File: config.mk
export PLATFORM = asap7
export DESIGN_NAME = apb4_mem_slave
export DESIGN_NICKNAME = d
export VERILOG_FILES = /design/src/rtl/apb_pkg.sv /design/src/rtl/apb_byte_mem.sv /design/src/rtl/apb4_mem_slave.sv
export SDC_FILE = /design/constraint.sdc
export NUM_CORES = 1
export LEC_CHECK = 0
export BUFFER_PORTS_ARGS = -buffer_cell BUFx2_ASAP7_75t_R
export CAP_MARGIN = 20
export CORE_MARGIN = 1
export CORE_UTILIZATION = 35
export CORNER = WC
export DETAILED_ROUTE_END_ITERATION = 10
export RECOVER_POWER = 25
export SYNTH_ARGS = -nofsm -noshare
export SYNTH_HDL_FRONTEND = slang
export SYNTH_SLANG_ARGS = --single-unit
File: constraint.sdc
# times in ps, capacitances in fF
create_clock -name pclk -period 1210 [get_ports pclk]
set_input_delay 60.5 -clock pclk [delete_from_list [all_inputs] [get_ports pclk]]
set_output_delay 60.5 -clock pclk [all_outputs]
set_load 5 [all_outputs]
File: src/rtl/apb_pkg.sv
// Shared types and constants for the APB4 memory completer.
package apb_pkg;

  typedef enum logic {
    IDLE   = 1'b0,
    ACCESS = 1'b1
  } apb_state_e;

  localparam int WAIT_W = 4;

  localparam logic APB_OKAY   = 1'b0;
  localparam logic APB_SLVERR = 1'b1;

endpackage

File: src/rtl/apb_byte_mem.sv
// DEPTH x DW flop memory: combinational read port, one byte-enabled write port.
module apb_byte_mem #(
  parameter int AW    = 4,
  parameter int DW    = 32,
  parameter int DEPTH = 16
) (
  input  logic            pclk,
  input  logic            we,
  input  logic [AW-1:0]   addr,
  input  logic [DW-1:0]   wdata,
  input  logic [DW/8-1:0] be,
  output logic [DW-1:0]   rdata
);

  localparam logic [AW:0] DEPTH_L = (AW+1)'(DEPTH);

  logic [DW-1:0] mem [DEPTH];
  logic          in_range;

  assign in_range = ({1'b0, addr} < DEPTH_L);
  assign rdata    = in_range ? mem[addr] : '0;

  // Contents deliberately have no reset.
  always_ff @(posedge pclk) begin
    if (we && in_range) begin
      for (int i = 0; i < DW/8; i++) begin
        if (be[i]) mem[addr][8*i +: 8] <= wdata[8*i +: 8];
      end
    end
  end

endmodule

File: src/rtl/apb4_mem_slave.sv
// APB4 completer over a byte-writable flop memory with per-direction wait states.
//  state  | meaning
//  IDLE   | no transfer in flight; a setup phase loads cnt, err_q and read data
//  ACCESS | access phase; cnt counts down wait cycles, pready when it reaches zero
module apb4_mem_slave
  import apb_pkg::*;
#(
  parameter int AW      = 4,
  parameter int DW      = 32,
  parameter int DEPTH   = 16,
  parameter int RD_WAIT = 0,
  parameter int WR_WAIT = 1
) (
  input  logic            pclk,
  input  logic            prst,
  input  logic            psel,
  input  logic            penable,
  input  logic            pwrite,
  input  logic [AW-1:0]   paddr,
  input  logic [DW-1:0]   pwdata,
  input  logic [DW/8-1:0] pstrb,
  output logic            pready,
  output logic [DW-1:0]   prdata,
  output logic            pslverr
);

  localparam logic [AW:0]       DEPTH_L = (AW+1)'(DEPTH);
  localparam logic [WAIT_W-1:0] RD_CNT  = WAIT_W'(RD_WAIT);
  localparam logic [WAIT_W-1:0] WR_CNT  = WAIT_W'(WR_WAIT);

  apb_state_e        state, state_nxt;
  logic [WAIT_W-1:0] cnt, cnt_nxt;
  logic              err_q;
  logic              in_range;
  logic              setup;
  logic              mem_we;
  logic [DW-1:0]     mem_rdata;

  assign in_range = ({1'b0, paddr} < DEPTH_L);
  assign setup    = (state == IDLE) && psel && !penable;

  // Registered-only decode keeps pready free of any bus input path.
  assign pready  = (state == ACCESS) && (cnt == '0);
  assign pslverr = pready & err_q;

  always_comb begin
    state_nxt = state;
    cnt_nxt   = cnt;
    mem_we    = 1'b0;
    case (state)
      IDLE: begin
        if (setup) begin
          state_nxt = ACCESS;
          cnt_nxt   = pwrite ? WR_CNT : RD_CNT;
        end
      end
      ACCESS: begin
        if (!(psel && penable)) begin
          state_nxt = IDLE;
        end else if (cnt != '0) begin
          cnt_nxt = cnt - 1'b1;
        end else begin
          state_nxt = IDLE;
          mem_we    = pwrite && (err_q == APB_OKAY);
        end
      end
      default: state_nxt = IDLE;
    endcase
  end

  always_ff @(posedge pclk or negedge prst) begin
    if (!prst) begin
      state  <= IDLE;
      cnt    <= '0;
      err_q  <= APB_OKAY;
      prdata <= '0;
    end else begin
      state <= state_nxt;
      cnt   <= cnt_nxt;
      if (setup) begin
        err_q <= in_range ? APB_OKAY : APB_SLVERR;
        if (!pwrite) prdata <= in_range ? mem_rdata : '0;
      end
    end
  end

  apb_byte_mem #(
    .AW    (AW),
    .DW    (DW),
    .DEPTH (DEPTH)
  ) u_mem (
    .pclk  (pclk),
    .we    (mem_we),
    .addr  (paddr),
    .wdata (pwdata),
    .be    (pstrb),
    .rdata (mem_rdata)
  );

endmodule

After elaboration in Yosys (flattened, before gate mapping)
Memories as Yosys holds them, arrays and structs flattened. A register that Yosys moved wholly into a read port is not among the register bits.
Index checks and enable logic that the tools add are counted.
W data, S select, Z words.
- memories: 1
- register bits: 5
- word-level logic and storage cells: 43
- RAM bits: 512
- equality and inequality tests: 3
- add/sub/neg operators: 1
- multiplexer cells: 24
- bitwise logic cells: 2
- reductions and logical operators: 10
- memory list (name ; depth ; width ; rd ports ; clocked after memory_dff ; write ports ; RTL line ; text):
    u_mem.mem ; 16 ; 32 ; 1 ; 1 ; 1 ; apb_byte_mem.sv:17 ; logic [DW-1:0] mem [DEPTH];
- operator list (operator ; count):
    $mux W1 ; 19
    $mux W4 ; 3
    $pmux W4 S2 ; 1
    $logic_and A1 B1 Y1 ; 4
    $logic_not A4 Y1 ; 1
    $ne A2 B1 Y1 const B ; 2
    $reduce_bool A4 Y1 ; 1
    $sub A4 B1 Y4 const B ; 1
    $reduce_and A3 Y1 ; 1
    $logic_not A1 Y1 ; 2
    $ne A2 B2 Y1 const B ; 1
    $not A1 Y1 ; 2
    $pmux W1 S2 ; 1
    $reduce_and A2 Y1 ; 1

Depth between registers and ports, before layout
Gate-level depths: netlist of run 1.
- word-level depth: 6
- mapped depth: 9
- gate-level depth less buffers: 5

Modules after synthesis
Synthesis of run 1 repeated with hierarchy kept, for this count alone.
- cells, all modules: 2934
- area, all modules: 384.839 µm²
- modules (own cells, without submodules) (module ; cells an instance ; times used ; sequential area each (µm²) ; area an instance (µm²)):
    apb_byte_mem ; 2754 ; 1 ; 149.299 ; 358.785
    apb4_mem_slave ; 180 ; 1 ; 14.026 ; 26.054

Worst setup path before layout of run 1
Ideal clock, no wire load.
- path kind: reg-to-reg
- from: register state
- to: register prdata[5], read port of u_mem.mem
- setup time: 34.0 ps
- setup slack: 740.0 ps
- stages on the path, launching flop included: 9
- arrival time: 436.0 ps
- buffers on the path: 3
- required time: 1176.0 ps
- cell sequence: DFFASRHQNx1 -> INVx2 -> OR3x1 -> OR2x2 -> BUFx2 -> BUFx3 -> BUFx3 -> NAND2x1 -> OA21x2
- longest elaborated chain between the ends: 4
- RTL lines (what ; RTL line ; text):
    start: declaration ; apb4_mem_slave.sv:31 ; apb_state_e state, state_nxt;
    start signal: assignment ; apb4_mem_slave.sv:78 ; state <= state_nxt;
    $not A1 Y1 ; n/a ;
    $logic_and A1 B1 Y1 (2 in a row) ; apb4_mem_slave.sv:40 ; assign setup = (state == IDLE) && psel && !penable;
    $reduce_and A2 Y1 (no line) ; n/a ;
    end: declaration ; apb4_mem_slave.sv:23 ; output logic [DW-1:0] prdata,
No other way between the ends.
A chain may end at the register's enable or synchronous reset.

Final worst setup path of run 1
- from: input paddr[1]
- to: memory u_mem.mem[15][24]
- RTL lines (what ; RTL line ; text):
    start: declaration ; apb4_mem_slave.sv:19 ; input logic [AW-1:0] paddr,
    end: declaration ; apb_byte_mem.sv:17 ;
No word-level cell before the write port.

==> metrics.txt, run 1 <==
# TYPE chip_impl_metric gauge
chip_impl_info{name="status",value="complete, but fails checks"} 1
chip_impl_info{name="failing_checks",value="max-slew violations"} 1
chip_impl_info{name="cts_tree",value="built"} 1
chip_impl_metric{name="clock_pin_slew_worst_setup_and_hold_paths",unit="ps"} 25
chip_impl_metric{name="die_y",unit="microns"} 34.9
chip_impl_metric{name="final.period_utilization",unit="%"} 68.5
chip_impl_metric{name="yosys_warnings",unit=""} 1
chip_impl_info{name="cell_chosen_for_the_clock_root",value="BUFx8_ASAP7_75t_R"} 1
chip_impl_metric{name="setup_slack",unit="ps"} 381
chip_impl_metric{name="tns_setup",unit="ps"} 0
chip_impl_metric{name="starting_utilization_of_the_core_area",unit="%"} 35.3
chip_impl_metric{name="synth.yosys.seq_area_share",unit="%"} 43.2
chip_impl_metric{name="grt_max_degree",unit=""} 88
chip_impl_metric{name="syn_inst",unit=""} 2894
chip_impl_info{name="layout_common_cells",value="DFFHQNx1_ASAP7_75t_R, NAND2x1_ASAP7_75t_R, AO21x1_ASAP7_75t_R"} 1
chip_impl_metric{name="powerDensity",unit="nW/um^2"} 2300
chip_impl_metric{name="design.final.nets",unit=""} 2901
chip_impl_metric{name="detailedPlace.worstSlack",unit="ps"} 488
chip_impl_metric{name="maxSlewViolCount",unit=""} 116
chip_impl_metric{name="cts_max_path_buffers",unit=""} 3
chip_impl_metric{name="syn_area",unit="sq um"} 378
chip_impl_metric{name="p_leak",unit="nW"} 4660
chip_impl_metric{name="hold_viol_final",unit=""} 0
chip_impl_metric{name="drtAntennaViolNets",unit=""} 0
chip_impl_metric{name="regToRegSetupSlack",unit="ps"} 502
chip_impl_metric{name="drt_drc_violations_left",unit=""} 0
chip_impl_metric{name="gr-usage-all-layers",unit="%"} 7.93
chip_impl_metric{name="die_width",unit="microns"} 34.9
chip_impl_metric{name="global_route_m3_usage",unit="%"} 16.1
chip_impl_metric{name="detail_route.vias_per_cell",unit=""} 7.72
chip_impl_metric{name="dpl-instance-area",unit="sq um"} 375
chip_impl_metric{name="number_of_global_route_vias_before_repair",unit=""} 21000
chip_impl_metric{name="drt-pass1-iter-count",unit=""} 4
chip_impl_metric{name="stdcell_count",unit=""} 3184
chip_impl_metric{name="io-pin-count",unit=""} 79
chip_impl_metric{name="peakVddDrop",unit="V"} 0.00186
chip_impl_metric{name="critPathArrivalTime",unit="ps"} 948
chip_impl_metric{name="ys_seq_elements",unit=""} 549
chip_impl_metric{name="setup_violating_endpoint_count_in_the_final_report",unit=""} 0
chip_impl_metric{name="cts-buffers-inserted",unit=""} 31
chip_impl_metric{name="placement_rows",unit=""} 121
chip_impl_metric{name="final_layout_size_suffix_gt1_share",unit="%"} 25.5
chip_impl_metric{name="syn-mean-instance-area",unit="sq um"} 0.131
chip_impl_metric{name="gr-usage-m2",unit="%"} 20.3
chip_impl_metric{name="slew-limit-headroom",unit="%"} -31.9
chip_impl_metric{name="final_cell_area",unit="sq um"} 390
chip_impl_metric{name="number_of_sinks_handled_by_clock_tree_synthesis",unit=""} 549
chip_impl_metric{name="dp_cells",unit=""} 3085
chip_impl_metric{name="power",unit="mW"} 0.899
chip_impl_metric{name="vias",unit=""} 24600
chip_impl_metric{name="worstPathRequired",unit="ps"} 1329
chip_impl_info{name="cp-end-kind",value="flip-flop"} 1
chip_impl_metric{name="num_antenna_cells",unit=""} 0
chip_impl_metric{name="critical_path.max_fanout",unit=""} 64
chip_impl_metric{name="drt-initial-drc-count",unit=""} 546
chip_impl_info{name="layout_commonest_cell",value="DFFHQNx1_ASAP7_75t_R"} 1
chip_impl_metric{name="grt_util_m4",unit="%"} 1.21
chip_impl_metric{name="number_of_violations_of_the_max_capacitance_limit",unit=""} 0
chip_impl_metric{name="core_box_area",unit="sq um"} 1070
chip_impl_metric{name="globalRoute.totalOverflow",unit=""} 0
chip_impl_metric{name="gp_congestion",unit=""} 0.545
chip_impl_info{name="timing_worst_setup_path_type",value="primary input to flip-flop"} 1
chip_impl_metric{name="totalWireLength",unit="microns"} 8300
chip_impl_info{name="top_usage_layer",value="M2"} 1
chip_impl_metric{name="routed_wire_length_per_instance",unit="microns"} 2.61
chip_impl_metric{name="yosysUniqueCellTypes",unit=""} 36
chip_impl_metric{name="area.growth.synth_to_final",unit="%"} 3.09
chip_impl_info{name="min-delay-path-class",value="primary input to flip-flop"} 1
chip_impl_metric{name="h_tree_lvl_count",unit=""} 1
chip_impl_metric{name="global_route_wire_length_before_repair",unit="microns"} 12300
chip_impl_metric{name="fmaxAchievable",unit="MHz"} 1210
chip_impl_metric{name="post_cts.repair.setup_buffers",unit=""} 0
chip_impl_metric{name="dp.final_hpwl",unit="microns"} 5210
chip_impl_metric{name="placement.io_buffers",unit=""} 77
chip_impl_metric{name="fin_worst_skew",unit="ps"} 18.0
chip_impl_info{name="grt_setup_unrepaired",value="no"} 1
chip_impl_metric{name="layout_min_cycle_time",unit="ps"} 829
chip_impl_info{name="cp-start-kind",value="primary input"} 1
chip_impl_metric{name="clk_latency",unit="ps"} 152
chip_impl_metric{name="floorplan.die_area",unit="sq um"} 1220
chip_impl_metric{name="tightestPinTransition",unit="ps"} 422
==> worst max-delay path, stage by stage <==
cell and delay (ps):
BUFx2_ASAP7_75t_R 148, BUFx2_ASAP7_75t_R 235, BUFx2_ASAP7_75t_R 199, AND3x1_ASAP7_75t_R 91
NAND2x1_ASAP7_75t_R 79, NAND2x1_ASAP7_75t_R 38, OA21x2_ASAP7_75t_R 38
==> synth_stat cells <==
library cell	instances	share of area (%)
OA211x2_ASAP7_75t_R	144	4.4
NAND3x1_ASAP7_75t_R	5	0.21
BUFx3_ASAP7_75t_R	66	1.5
TIELOx1_ASAP7_75t_R	1	0.012
AND4x2_ASAP7_75t_R	1	0.031
AO21x1_ASAP7_75t_R	355	8.2
AND4x1_ASAP7_75t_R	39	1.1
AND5x2_ASAP7_75t_R	1	0.077
AND3x1_ASAP7_75t_R	36	0.83
BUFx12f_ASAP7_75t_R	6	0.42
AO32x1_ASAP7_75t_R	18	0.55
AOI211x1_ASAP7_75t_R	15	0.69
OAI21x1_ASAP7_75t_R	131	4.0
NAND2x2_ASAP7_75t_R	14	0.54
OR2x2_ASAP7_75t_R	71	1.6
DFFHQNx1_ASAP7_75t_R	512	39
AND5x1_ASAP7_75t_R	1	0.031
AOI21x1_ASAP7_75t_R	27	0.83
OA21x2_ASAP7_75t_R	258	7.0
DFFASRHQNx1_ASAP7_75t_R	37	3.7
OR3x1_ASAP7_75t_R	10	0.23
OR4x1_ASAP7_75t_R	18	0.49
BUFx4f_ASAP7_75t_R	9	0.28
AND2x4_ASAP7_75t_R	6	0.23
OR5x1_ASAP7_75t_R	5	0.15
INVx1_ASAP7_75t_R	205	2.4
BUFx2_ASAP7_75t_R	154	3.0
NOR2x1_ASAP7_75t_R	213	4.9
AOI22x1_ASAP7_75t_R	30	1.2
AO31x2_ASAP7_75t_R	1	0.062
AND2x2_ASAP7_75t_R	38	0.88
INVx2_ASAP7_75t_R	3	0.046
BUFx6f_ASAP7_75t_R	16	0.62
NAND2x1_ASAP7_75t_R	446	10
TIEHIx1_ASAP7_75t_R	1	0.012
BUFx5_ASAP7_75t_R	1	0.031
==> power by group <==
group / internal (mW) / switching, mW
Sequential: 0.451 / 0.0150
Clock: 0.167 / 0.149
Combinational: 0.0502 / 0.0635
Total: 0.667 / 0.227
==> routing by layer <==
layer | share of wire, % | routed length, microns | vias up
M1 | - | - | 9522
M6 | 0 | 0 | 0
M2 | 44 | 3650 | 14000
M5 | 1.5 | 128 | 0
M7 | 0 | 0 | -
M3 | 48 | 3990 | 925
M4 | 6.3 | 521 | 108
==> sequential cells by signal (all words and copies together), names as in the netlist <==
name,count
u_mem.mem,512
prdata,32
cnt,4
state,1
==> final cells by class <==
type / instances / area (sq um)
Tie cell: 38 / 1.66
Clock buffer: 51 / 12.3
Sequential cell: 549 / 163
Tap cell: 303 / 8.84
Fill cell: 5053 / 682
Multi-Input combinational cell: 1883 / 183
Timing Repair Buffer: 145 / 10.9
Inverter: 208 / 9.23
Clock inverter: 7 / 0.612
==> stage by stage <==
| stage | util, % | hold slack [ps] |
|---|---|---|
| 2_1_floorplan | - | 32.3 |
| 3_3_place_gp | 35.0 | 76.5 |
| 3_5_place_dp | 35.0 | 77.1 |
| 4_1_cts | 36.4 | 0.338 |
| 5_1_grt | 36.4 | 0.0229 |
| 6_report | 36.4 | 5.19 |
==> path summary, 6_finish.rpt <==
path                                        from  depth (start not counted)           endpoint
worst max-delay path                    paddr[1]                          7  u_mem.mem[15][24]
min in group asynchronous                   prst                          4         prdata[18]
worst min-delay path                    pstrb[0]                          3    u_mem.mem[0][2]
worst min register to register  u_mem.mem[9][19]                          1   u_mem.mem[9][19]
max in group asynchronous                   prst                          4          prdata[1]
worst max register to register            cnt[0]                          6    u_mem.mem[1][3]
==> cell families after synthesis <==
| logic type | synth area share, % |
|---|---|
| AO/OA/AOI/OAI | 26.9 |
| buffers and inverters | 8.25 |
| flip-flops | 43.2 |
| other | 0.0231 |
| AND/OR/NAND/NOR | 21.6 |
==> timing repair <==
item,4_1_cts,5_1_grt
endpoints found under the hold margin,521,0
resized for setup,0,0
endpoints found under the setup margin,0,0
hold buffers,41,0
Note: power is estimated with default switching activity, not from simulation.
==> run 2: changes to the inputs <==
- ABC_AREA: not set -> 1
- clock period: 1210 -> 860 ps (I/O delays scaled with it)
==> metrics.txt, run 2 <==
# TYPE chip_impl_metric gauge
chip_impl_metric{name="global_route_wire_length_before_repair",unit="microns"} 15600
chip_impl_info{name="timing.critical_path.cells",value="AND4x1 > NAND3x2 > BUFx2 > BUFx2 > OAI21x1 > OAI21x1"} 1
chip_impl_metric{name="number_of_sinks_handled_by_clock_tree_synthesis",unit=""} 549
chip_impl_metric{name="layout_min_cycle_time",unit="ps"} 705
chip_impl_metric{name="post_cts_hold_buffer_count",unit=""} 14
chip_impl_metric{name="tightestPinTransition",unit="ps"} 420
chip_impl_metric{name="die_y",unit="microns"} 37.9
chip_impl_metric{name="vias",unit=""} 29100
chip_impl_metric{name="syn_area",unit="sq um"} 451
chip_impl_info{name="min-delay-path-class",value="primary input to flip-flop"} 1
chip_impl_info{name="cell_chosen_for_the_clock_root",value="BUFx8_ASAP7_75t_R"} 1
chip_impl_metric{name="powerDensity",unit="nW/um^2"} 2820
chip_impl_metric{name="yosysUniqueCellTypes",unit=""} 31
chip_impl_metric{name="totalWireLength",unit="microns"} 10600
chip_impl_metric{name="detailedPlace.worstSlack",unit="ps"} 238
chip_impl_metric{name="power.sequential.fraction",unit="%"} 49.0
chip_impl_info{name="top_count_cell_post_synth",value="OAI21x1_ASAP7_75t_R"} 1
chip_impl_metric{name="die_width",unit="microns"} 37.9
chip_impl_metric{name="number_of_violations_of_the_max_capacitance_limit",unit=""} 0
chip_impl_metric{name="synth_top_cell_area_share",unit="%"} 33.1
chip_impl_metric{name="setup_slack",unit="ps"} 155
chip_impl_metric{name="final.period_utilization",unit="%"} 82.0
chip_impl_metric{name="critical_path.max_fanout",unit=""} 53
chip_impl_info{name="postSynth.topFlopCell",value="DFFHQNx1_ASAP7_75t_R"} 1
chip_impl_info{name="reg.largest.list",value="u_mem.mem (512), prdata (32), cnt (4)"} 1
chip_impl_metric{name="dpl-instance-area",unit="sq um"} 442
chip_impl_metric{name="stdcell_count",unit=""} 3822
chip_impl_info{name="yosys-top-cells-count",value="OAI21x1_ASAP7_75t_R, INVx1_ASAP7_75t_R, DFFHQNx1_ASAP7_75t_R"} 1
chip_impl_metric{name="gp_congestion",unit=""} 0.558
chip_impl_metric{name="io-pin-count",unit=""} 79
chip_impl_info{name="grt_setup_unrepaired",value="no"} 1
chip_impl_metric{name="fillers",unit=""} 6224
chip_impl_metric{name="yosys_warnings",unit=""} 1
chip_impl_metric{name="worstPathRequired",unit="ps"} 972
chip_impl_metric{name="dp.final_hpwl",unit="microns"} 6850
chip_impl_metric{name="globalRoute.totalOverflow",unit=""} 0
chip_impl_metric{name="gr-usage-all-layers",unit="%"} 8.79
chip_impl_metric{name="wl_m2",unit="microns"} 4500
chip_impl_metric{name="core_box_area",unit="sq um"} 1280
chip_impl_metric{name="num_antenna_cells",unit=""} 0
chip_impl_metric{name="cts-buffers-inserted",unit=""} 34
chip_impl_metric{name="cts_max_path_buffers",unit=""} 3
chip_impl_metric{name="placement_rows",unit=""} 132
chip_impl_info{name="critical_path.top_delay_family",value="buffers and inverters"} 1
chip_impl_info{name="timing_worst_setup_path_type",value="flip-flop to flip-flop"} 1
chip_impl_metric{name="setup_violating_endpoint_count_in_the_final_report",unit=""} 0
chip_impl_metric{name="tns_setup",unit="ps"} 0
chip_impl_metric{name="peakVddDrop",unit="V"} 0.00148
chip_impl_info{name="synth_top_cells_by_area",value="DFFHQNx1_ASAP7_75t_R, OAI21x1_ASAP7_75t_R, NOR2x1_ASAP7_75t_R, INVx1_ASAP7_75t_R, AOI21x1_ASAP7_75t_R"} 1
chip_impl_metric{name="maxSlewViolCount",unit=""} 129
chip_impl_metric{name="syn_inst",unit=""} 3500
chip_impl_metric{name="grt_max_degree",unit=""} 69
chip_impl_metric{name="m3_wirelength",unit="microns"} 5220
chip_impl_info{name="cts_tree",value="built"} 1
chip_impl_metric{name="cell_internal_pwr",unit="mW"} 0.928
chip_impl_metric{name="fin_worst_skew",unit="ps"} 15.3
chip_impl_metric{name="routed_wire_length_per_instance",unit="microns"} 2.77
chip_impl_metric{name="detail_route.vias_per_cell",unit=""} 7.62
chip_impl_metric{name="slew-limit-headroom",unit="%"} -31.2
chip_impl_metric{name="critPathArrivalTime",unit="ps"} 817
chip_impl_info{name="cp-end-kind",value="flip-flop"} 1
chip_impl_metric{name="hold_viol_final",unit=""} 0
chip_impl_metric{name="fmaxAchievable",unit="MHz"} 1420
chip_impl_metric{name="area.growth.synth_to_final",unit="%"} 1.61
chip_impl_info{name="status",value="complete, but fails checks"} 1
chip_impl_metric{name="wl_m4",unit="microns"} 722
chip_impl_metric{name="synth.yosys.seq_area_share",unit="%"} 36.2
chip_impl_metric{name="h_tree_lvl_count",unit=""} 2
chip_impl_metric{name="total_switching_power",unit="mW"} 0.358
chip_impl_info{name="max_flop_register",value="u_mem.mem"} 1
chip_impl_metric{name="syn-mean-instance-area",unit="sq um"} 0.129
chip_impl_info{name="timing.critical_path.slowest_stage_cell",value="BUFx2_ASAP7_75t_R"} 1
chip_impl_metric{name="crit_buf_inv",unit=""} 2
chip_impl_metric{name="synth-async-reset-ratio",unit="%"} 6.74
chip_impl_metric{name="final_layout_size_suffix_gt1_share",unit="%"} 10.5
chip_impl_info{name="post-synth-top-area-cell",value="DFFHQNx1_ASAP7_75t_R"} 1
chip_impl_metric{name="p_leak",unit="nW"} 5860
chip_impl_metric{name="largest_reg_flops",unit=""} 512
chip_impl_metric{name="drtAntennaViolNets",unit=""} 0
chip_impl_metric{name="clkPwrFrac",unit="%"} 38.3
chip_impl_metric{name="number_of_global_route_vias_before_repair",unit=""} 25500
chip_impl_metric{name="design.final.nets",unit=""} 3510
chip_impl_metric{name="ys_seq_elements",unit=""} 549
chip_impl_metric{name="clock_pin_slew_worst_setup_and_hold_paths",unit="ps"} 24
chip_impl_metric{name="post_cts.repair.setup_buffers",unit=""} 0
chip_impl_metric{name="floorplan.die_area",unit="sq um"} 1440
chip_impl_metric{name="starting_utilization_of_the_core_area",unit="%"} 35.3
chip_impl_metric{name="drt-initial-drc-count",unit=""} 385
chip_impl_metric{name="dp_cells",unit=""} 3746
chip_impl_metric{name="placement.io_buffers",unit=""} 77
chip_impl_metric{name="final_cell_area",unit="sq um"} 459
chip_impl_info{name="failing_checks",value="max-slew violations"} 1
chip_impl_metric{name="drt-pass1-iter-count",unit=""} 4
chip_impl_metric{name="power_switching_share",unit="%"} 27.7
chip_impl_info{name="layout_commonest_cell",value="OAI21x1_ASAP7_75t_R"} 1
chip_impl_metric{name="post_cts_resized",unit=""} 0
chip_impl_metric{name="clk_latency",unit="ps"} 140
chip_impl_metric{name="drt_drc_violations_left",unit=""} 0
chip_impl_metric{name="power.share.combinational",unit="%"} 12.7
chip_impl_info{name="layout_common_cells",value="OAI21x1_ASAP7_75t_R, INVx1_ASAP7_75t_R, DFFHQNx1_ASAP7_75t_R"} 1
chip_impl_info{name="cp-start-kind",value="flip-flop"} 1
chip_impl_metric{name="cp_slowest_stage_delay",unit="ps"} 189
-- run 2: cell count changes in the layout (fill, tap and decap cells not counted), moves of 144 or more --
cell,before,now
NOR2x1_ASAP7_75t_R,213,430
OAI21x1_ASAP7_75t_R,131,1220
OA211x2_ASAP7_75t_R,144,0
OA21x2_ASAP7_75t_R,258,0
AO21x1_ASAP7_75t_R,355,2
NAND2x1_ASAP7_75t_R,451,35
INVx1_ASAP7_75t_R,204,585
-- run 2: logic make-up (layout without fill, tap and decap cells) --
logic type      after synthesis  after routing  share of synthesized area [%]
flops                       549            549                           36.2
simple gates                589            589                           12.2
buf+inv                     911            866                           13.7
compound gates             1449           1449                           37.8
other cells                   2             38                         0.0194
-- run 2: power by group through the flow --
stage          logic (mW)  registers, mW  clock network [mW]
6_report            0.164          0.633               0.495
2_1_floorplan       0.137          0.652                   0
5_1_grt             0.173          0.634               0.518
4_1_cts             0.167          0.634               0.500
3_5_place_dp        0.165          0.653                   0
3_3_place_gp        0.165          0.653                   0
-- run 2: tightest hold or removal path: cells and delay by family --
kind	cells	cell delay [ps]
AOI/OAI and AO/OA	3	53
buffers and inverters	1	52
and+or+nand+nor	1	18
-- run 2: worst paths after layout --
| check | depth (start not counted) | startpoint | endpoint | slack (ps) |
|---|---|---|---|---|
| max in group asynchronous | 4 | prst | prdata[8] | 776 |
| min in group asynchronous | 4 | prst | prdata[25] | 18 |
| min reg2reg | 1 | cnt[3] | cnt[3] | 88 |
| min | 5 | paddr[1] | prdata[0] | 11 |
| max | 6 | cnt[0] | u_mem.mem[13][24] | 155 |
| max reg2reg | 6 | cnt[0] | u_mem.mem[13][24] | 155 |
-- run 2: layer usage --
| layer | track usage [%] | share of wire (%) |
|---|---|---|
| M7 | 0 | 0 |
| M3 | 18.0 | 49 |
| M4 | 1.17 | 6.8 |
| M5 | 1.08 | 1.4 |
| M2 | 22.4 | 42 |
| M6 | 0 | 0.0094 |
-- run 2: stage by stage --
stage | total power [mW] | utilization, % | hold slack, ps
4_1_cts | 1.30 | 35.9 | 4.33
5_1_grt | 1.32 | 35.9 | 3.70
3_3_place_gp | 0.818 | 34.6 | 69.1
3_5_place_dp | 0.819 | 34.6 | 71.0
6_report | 1.29 | 35.9 | 11.2
2_1_floorplan | 0.789 | - | 14.8
-- run 2: cell type report --
cell class	instances	area (sq um)	share of cell area, %
Timing Repair Buffer	196	15.3	3.34
Tie cell	38	1.66	0.362
Clock inverter	13	1.95	0.426
Multi-Input combinational cell	2038	226	49.2
Sequential cell	549	163	35.6
Inverter	608	27.4	5.97
Tap cell	331	9.65	2.10
Clock buffer	49	13.4	2.93
==> run 3: changes to the inputs <==
- clock period: 860 -> 610 ps (I/O delays scaled with it)
==> metrics.txt, run 3 (same netlist as run 2, synthesis figures left out) <==
# TYPE chip_impl_metric gauge
chip_impl_metric{name="regToRegSetupSlack",unit="ps"} 60
chip_impl_metric{name="area.growth.synth_to_final",unit="%"} 2.45
chip_impl_info{name="timing_worst_setup_path_type",value="flip-flop to flip-flop"} 1
chip_impl_metric{name="num_antenna_cells",unit=""} 0
chip_impl_metric{name="p_leak",unit="nW"} 5950
chip_impl_metric{name="fmaxAchievable",unit="MHz"} 1820
chip_impl_metric{name="number_of_sinks_handled_by_clock_tree_synthesis",unit=""} 549
chip_impl_metric{name="h_tree_lvl_count",unit=""} 2
chip_impl_metric{name="grt_max_degree",unit=""} 50
chip_impl_metric{name="cts_max_path_buffers",unit=""} 3
chip_impl_info{name="critical_path.reg2reg.startpoint",value="cnt[0]"} 1
chip_impl_metric{name="number_of_global_route_vias_before_repair",unit=""} 25700
chip_impl_metric{name="starting_utilization_of_the_core_area",unit="%"} 35.3
chip_impl_metric{name="tns_setup",unit="ps"} 0
chip_impl_metric{name="critical_path.max_fanout",unit=""} 41
chip_impl_info{name="timing.critical_path.slowest_stage_cell",value="DFFASRHQNx1_ASAP7_75t_R"} 1
chip_impl_metric{name="post_cts.repair.setup_buffers",unit=""} 0
chip_impl_metric{name="clk_latency",unit="ps"} 139
chip_impl_metric{name="final.period_utilization",unit="%"} 90.2
chip_impl_metric{name="clock_pin_slew_worst_setup_and_hold_paths",unit="ps"} 23
chip_impl_metric{name="cp_slowest_stage_delay",unit="ps"} 121
chip_impl_metric{name="placement_rows",unit=""} 132
chip_impl_metric{name="worstPathRequired",unit="ps"} 714
chip_impl_metric{name="globalRoute.totalOverflow",unit=""} 0
chip_impl_metric{name="final_layout_size_suffix_gt1_share",unit="%"} 11.6
chip_impl_metric{name="detail_route.vias_per_cell",unit=""} 7.58
chip_impl_info{name="grt_setup_unrepaired",value="no"} 1
chip_impl_metric{name="routed_wire_length_per_instance",unit="microns"} 2.73
chip_impl_metric{name="placement.io_buffers",unit=""} 77
chip_impl_metric{name="post_cts_resized",unit=""} 0
chip_impl_metric{name="gr-usage-all-layers",unit="%"} 8.82
chip_impl_metric{name="slew-limit-headroom",unit="%"} 16.1
chip_impl_metric{name="die_y",unit="microns"} 37.9
chip_impl_metric{name="largest_reg_flops",unit=""} 512
chip_impl_metric{name="tightestPinTransition",unit="ps"} 268
chip_impl_metric{name="layout_utilization",unit="%"} 36.2
chip_impl_info{name="layout_common_cells",value="OAI21x1_ASAP7_75t_R, INVx1_ASAP7_75t_R, DFFHQNx1_ASAP7_75t_R"} 1
chip_impl_info{name="cp-start-kind",value="flip-flop"} 1
chip_impl_info{name="critical_path.top_delay_family",value="buffers and inverters"} 1
chip_impl_metric{name="io-pin-count",unit=""} 79
chip_impl_metric{name="floorplan.die_area",unit="sq um"} 1440
chip_impl_metric{name="dp.final_hpwl",unit="microns"} 6980
chip_impl_info{name="path_common_cell",value="OAI21x1_ASAP7_75t_R"} 1
chip_impl_metric{name="cts-buffers-inserted",unit=""} 34
chip_impl_metric{name="global_route_wire_length_before_repair",unit="microns"} 15700
chip_impl_metric{name="fin_worst_skew",unit="ps"} 14.4
chip_impl_metric{name="drt_drc_violations_left",unit=""} 0
chip_impl_metric{name="critPathArrivalTime",unit="ps"} 654
chip_impl_info{name="max_flop_register",value="u_mem.mem"} 1
chip_impl_info{name="worstSetupStartpoint",value="cnt[0]"} 1
chip_impl_info{name="cts_tree",value="built"} 1
chip_impl_info{name="timing.critical_path.cells",value="AND4x1 > NAND3x2 > BUFx6f > BUFx3 > OAI21x1 > OAI21x1"} 1
chip_impl_info{name="cell_chosen_for_the_clock_root",value="BUFx8_ASAP7_75t_R"} 1
chip_impl_metric{name="die_width",unit="microns"} 37.9
chip_impl_info{name="cp-end-kind",value="flip-flop"} 1
chip_impl_metric{name="number_of_violations_of_the_max_capacitance_limit",unit=""} 0
chip_impl_metric{name="drtAntennaViolNets",unit=""} 0
chip_impl_metric{name="crit_buf_inv",unit=""} 2
chip_impl_info{name="reg.largest.list",value="u_mem.mem (512), prdata (32), cnt (4)"} 1
chip_impl_metric{name="drt-initial-drc-count",unit=""} 359
chip_impl_metric{name="totalWireLength",unit="microns"} 10600
chip_impl_info{name="status",value="finished, final reports clean"} 1
chip_impl_metric{name="maxSlewViolCount",unit=""} 0
chip_impl_info{name="hp-start",value="pwdata[9]"} 1
chip_impl_metric{name="layout_min_cycle_time",unit="ps"} 550
chip_impl_metric{name="vias",unit=""} 29300
chip_impl_info{name="layout_commonest_cell",value="OAI21x1_ASAP7_75t_R"} 1
chip_impl_metric{name="drt-pass1-iter-count",unit=""} 4
chip_impl_metric{name="setup_violating_endpoint_count_in_the_final_report",unit=""} 0
chip_impl_metric{name="powerDensity",unit="nW/um^2"} 3930
chip_impl_metric{name="peakVddDrop",unit="V"} 0.00188
chip_impl_info{name="min-delay-path-class",value="primary input to flip-flop"} 1
chip_impl_metric{name="core_box_area",unit="sq um"} 1280
chip_impl_metric{name="gp_congestion",unit=""} 0.554
chip_impl_metric{name="design.final.nets",unit=""} 3555
chip_impl_metric{name="hold_viol_final",unit=""} 0
run 3: per-stage QoR:
| step | power (mW) | instance area [sq um] | std cells | hold slack [ps] | setup WS, ps |
|---|---|---|---|---|---|
| 2_1_floorplan | 1.11 | 453 | 3536 | 2.25 | 212 |
| 3_3_place_gp | 1.15 | 446 | 3784 | 63.7 | 82.6 |
| 3_5_place_dp | 1.15 | 446 | 3784 | 63.6 | 80.1 |
| 4_1_cts | 1.83 | 462 | 3865 | 0.220 | 68.0 |
| 5_1_grt | 1.86 | 462 | 3865 | 0.717 | 43.3 |
| 6_report | 1.82 | 462 | 3865 | 6.13 | 60.0 |
run 3: where the power goes:
| part | switching (mW) | internal (mW) |
|---|---|---|
| Combinational | 0.169 | 0.0593 |
| Sequential | 0.0137 | 0.878 |
| Clock | 0.306 | 0.387 |
| Total | 0.489 | 1.32 |
run 3: layer usage:
layer,vias up,global-route usage (%),wire length (microns)
M7,-,0,0
M6,0,0,0
M5,0,1.29,174
M4,123,1.32,712
M3,1175,18.4,5300
M2,16900,21.7,4380
M1,11100,-,-
run 3: final cells by class:
cell class	instances	area [sq um]
Timing Repair Buffer	241	19.8
Inverter	608	27.4
Tie cell	38	1.66
Tap cell	331	9.65
Fill cell	6186	815
Clock buffer	60	14.6
Sequential cell	549	163
Multi-Input combinational cell	2038	226
run 3: repair_timing:
| action | in CTS | in global routing |
|---|---|---|
| hold buffers | 21 | 0 |
| setup endpoints to repair | 0 | 0 |
| hold endpoints to repair | 37 | 0 |
run 3: path summary, 6_finish.rpt:
path / endpoint / cells after the start
min in group asynchronous: prdata[15] / 4
worst max register to register: u_mem.mem[7][13] / 6
worst min-delay path: u_mem.mem[7][9] / 4
worst max-delay path: u_mem.mem[7][13] / 6
worst min register to register: cnt[3] / 1
max in group asynchronous: prdata[0] / 4
run 3: tightest hold or removal path, delay by kind of cell:
family	cells	cell delay (ps)
buffers and inverters	3	105
AOI/OAI and AO/OA	1	26
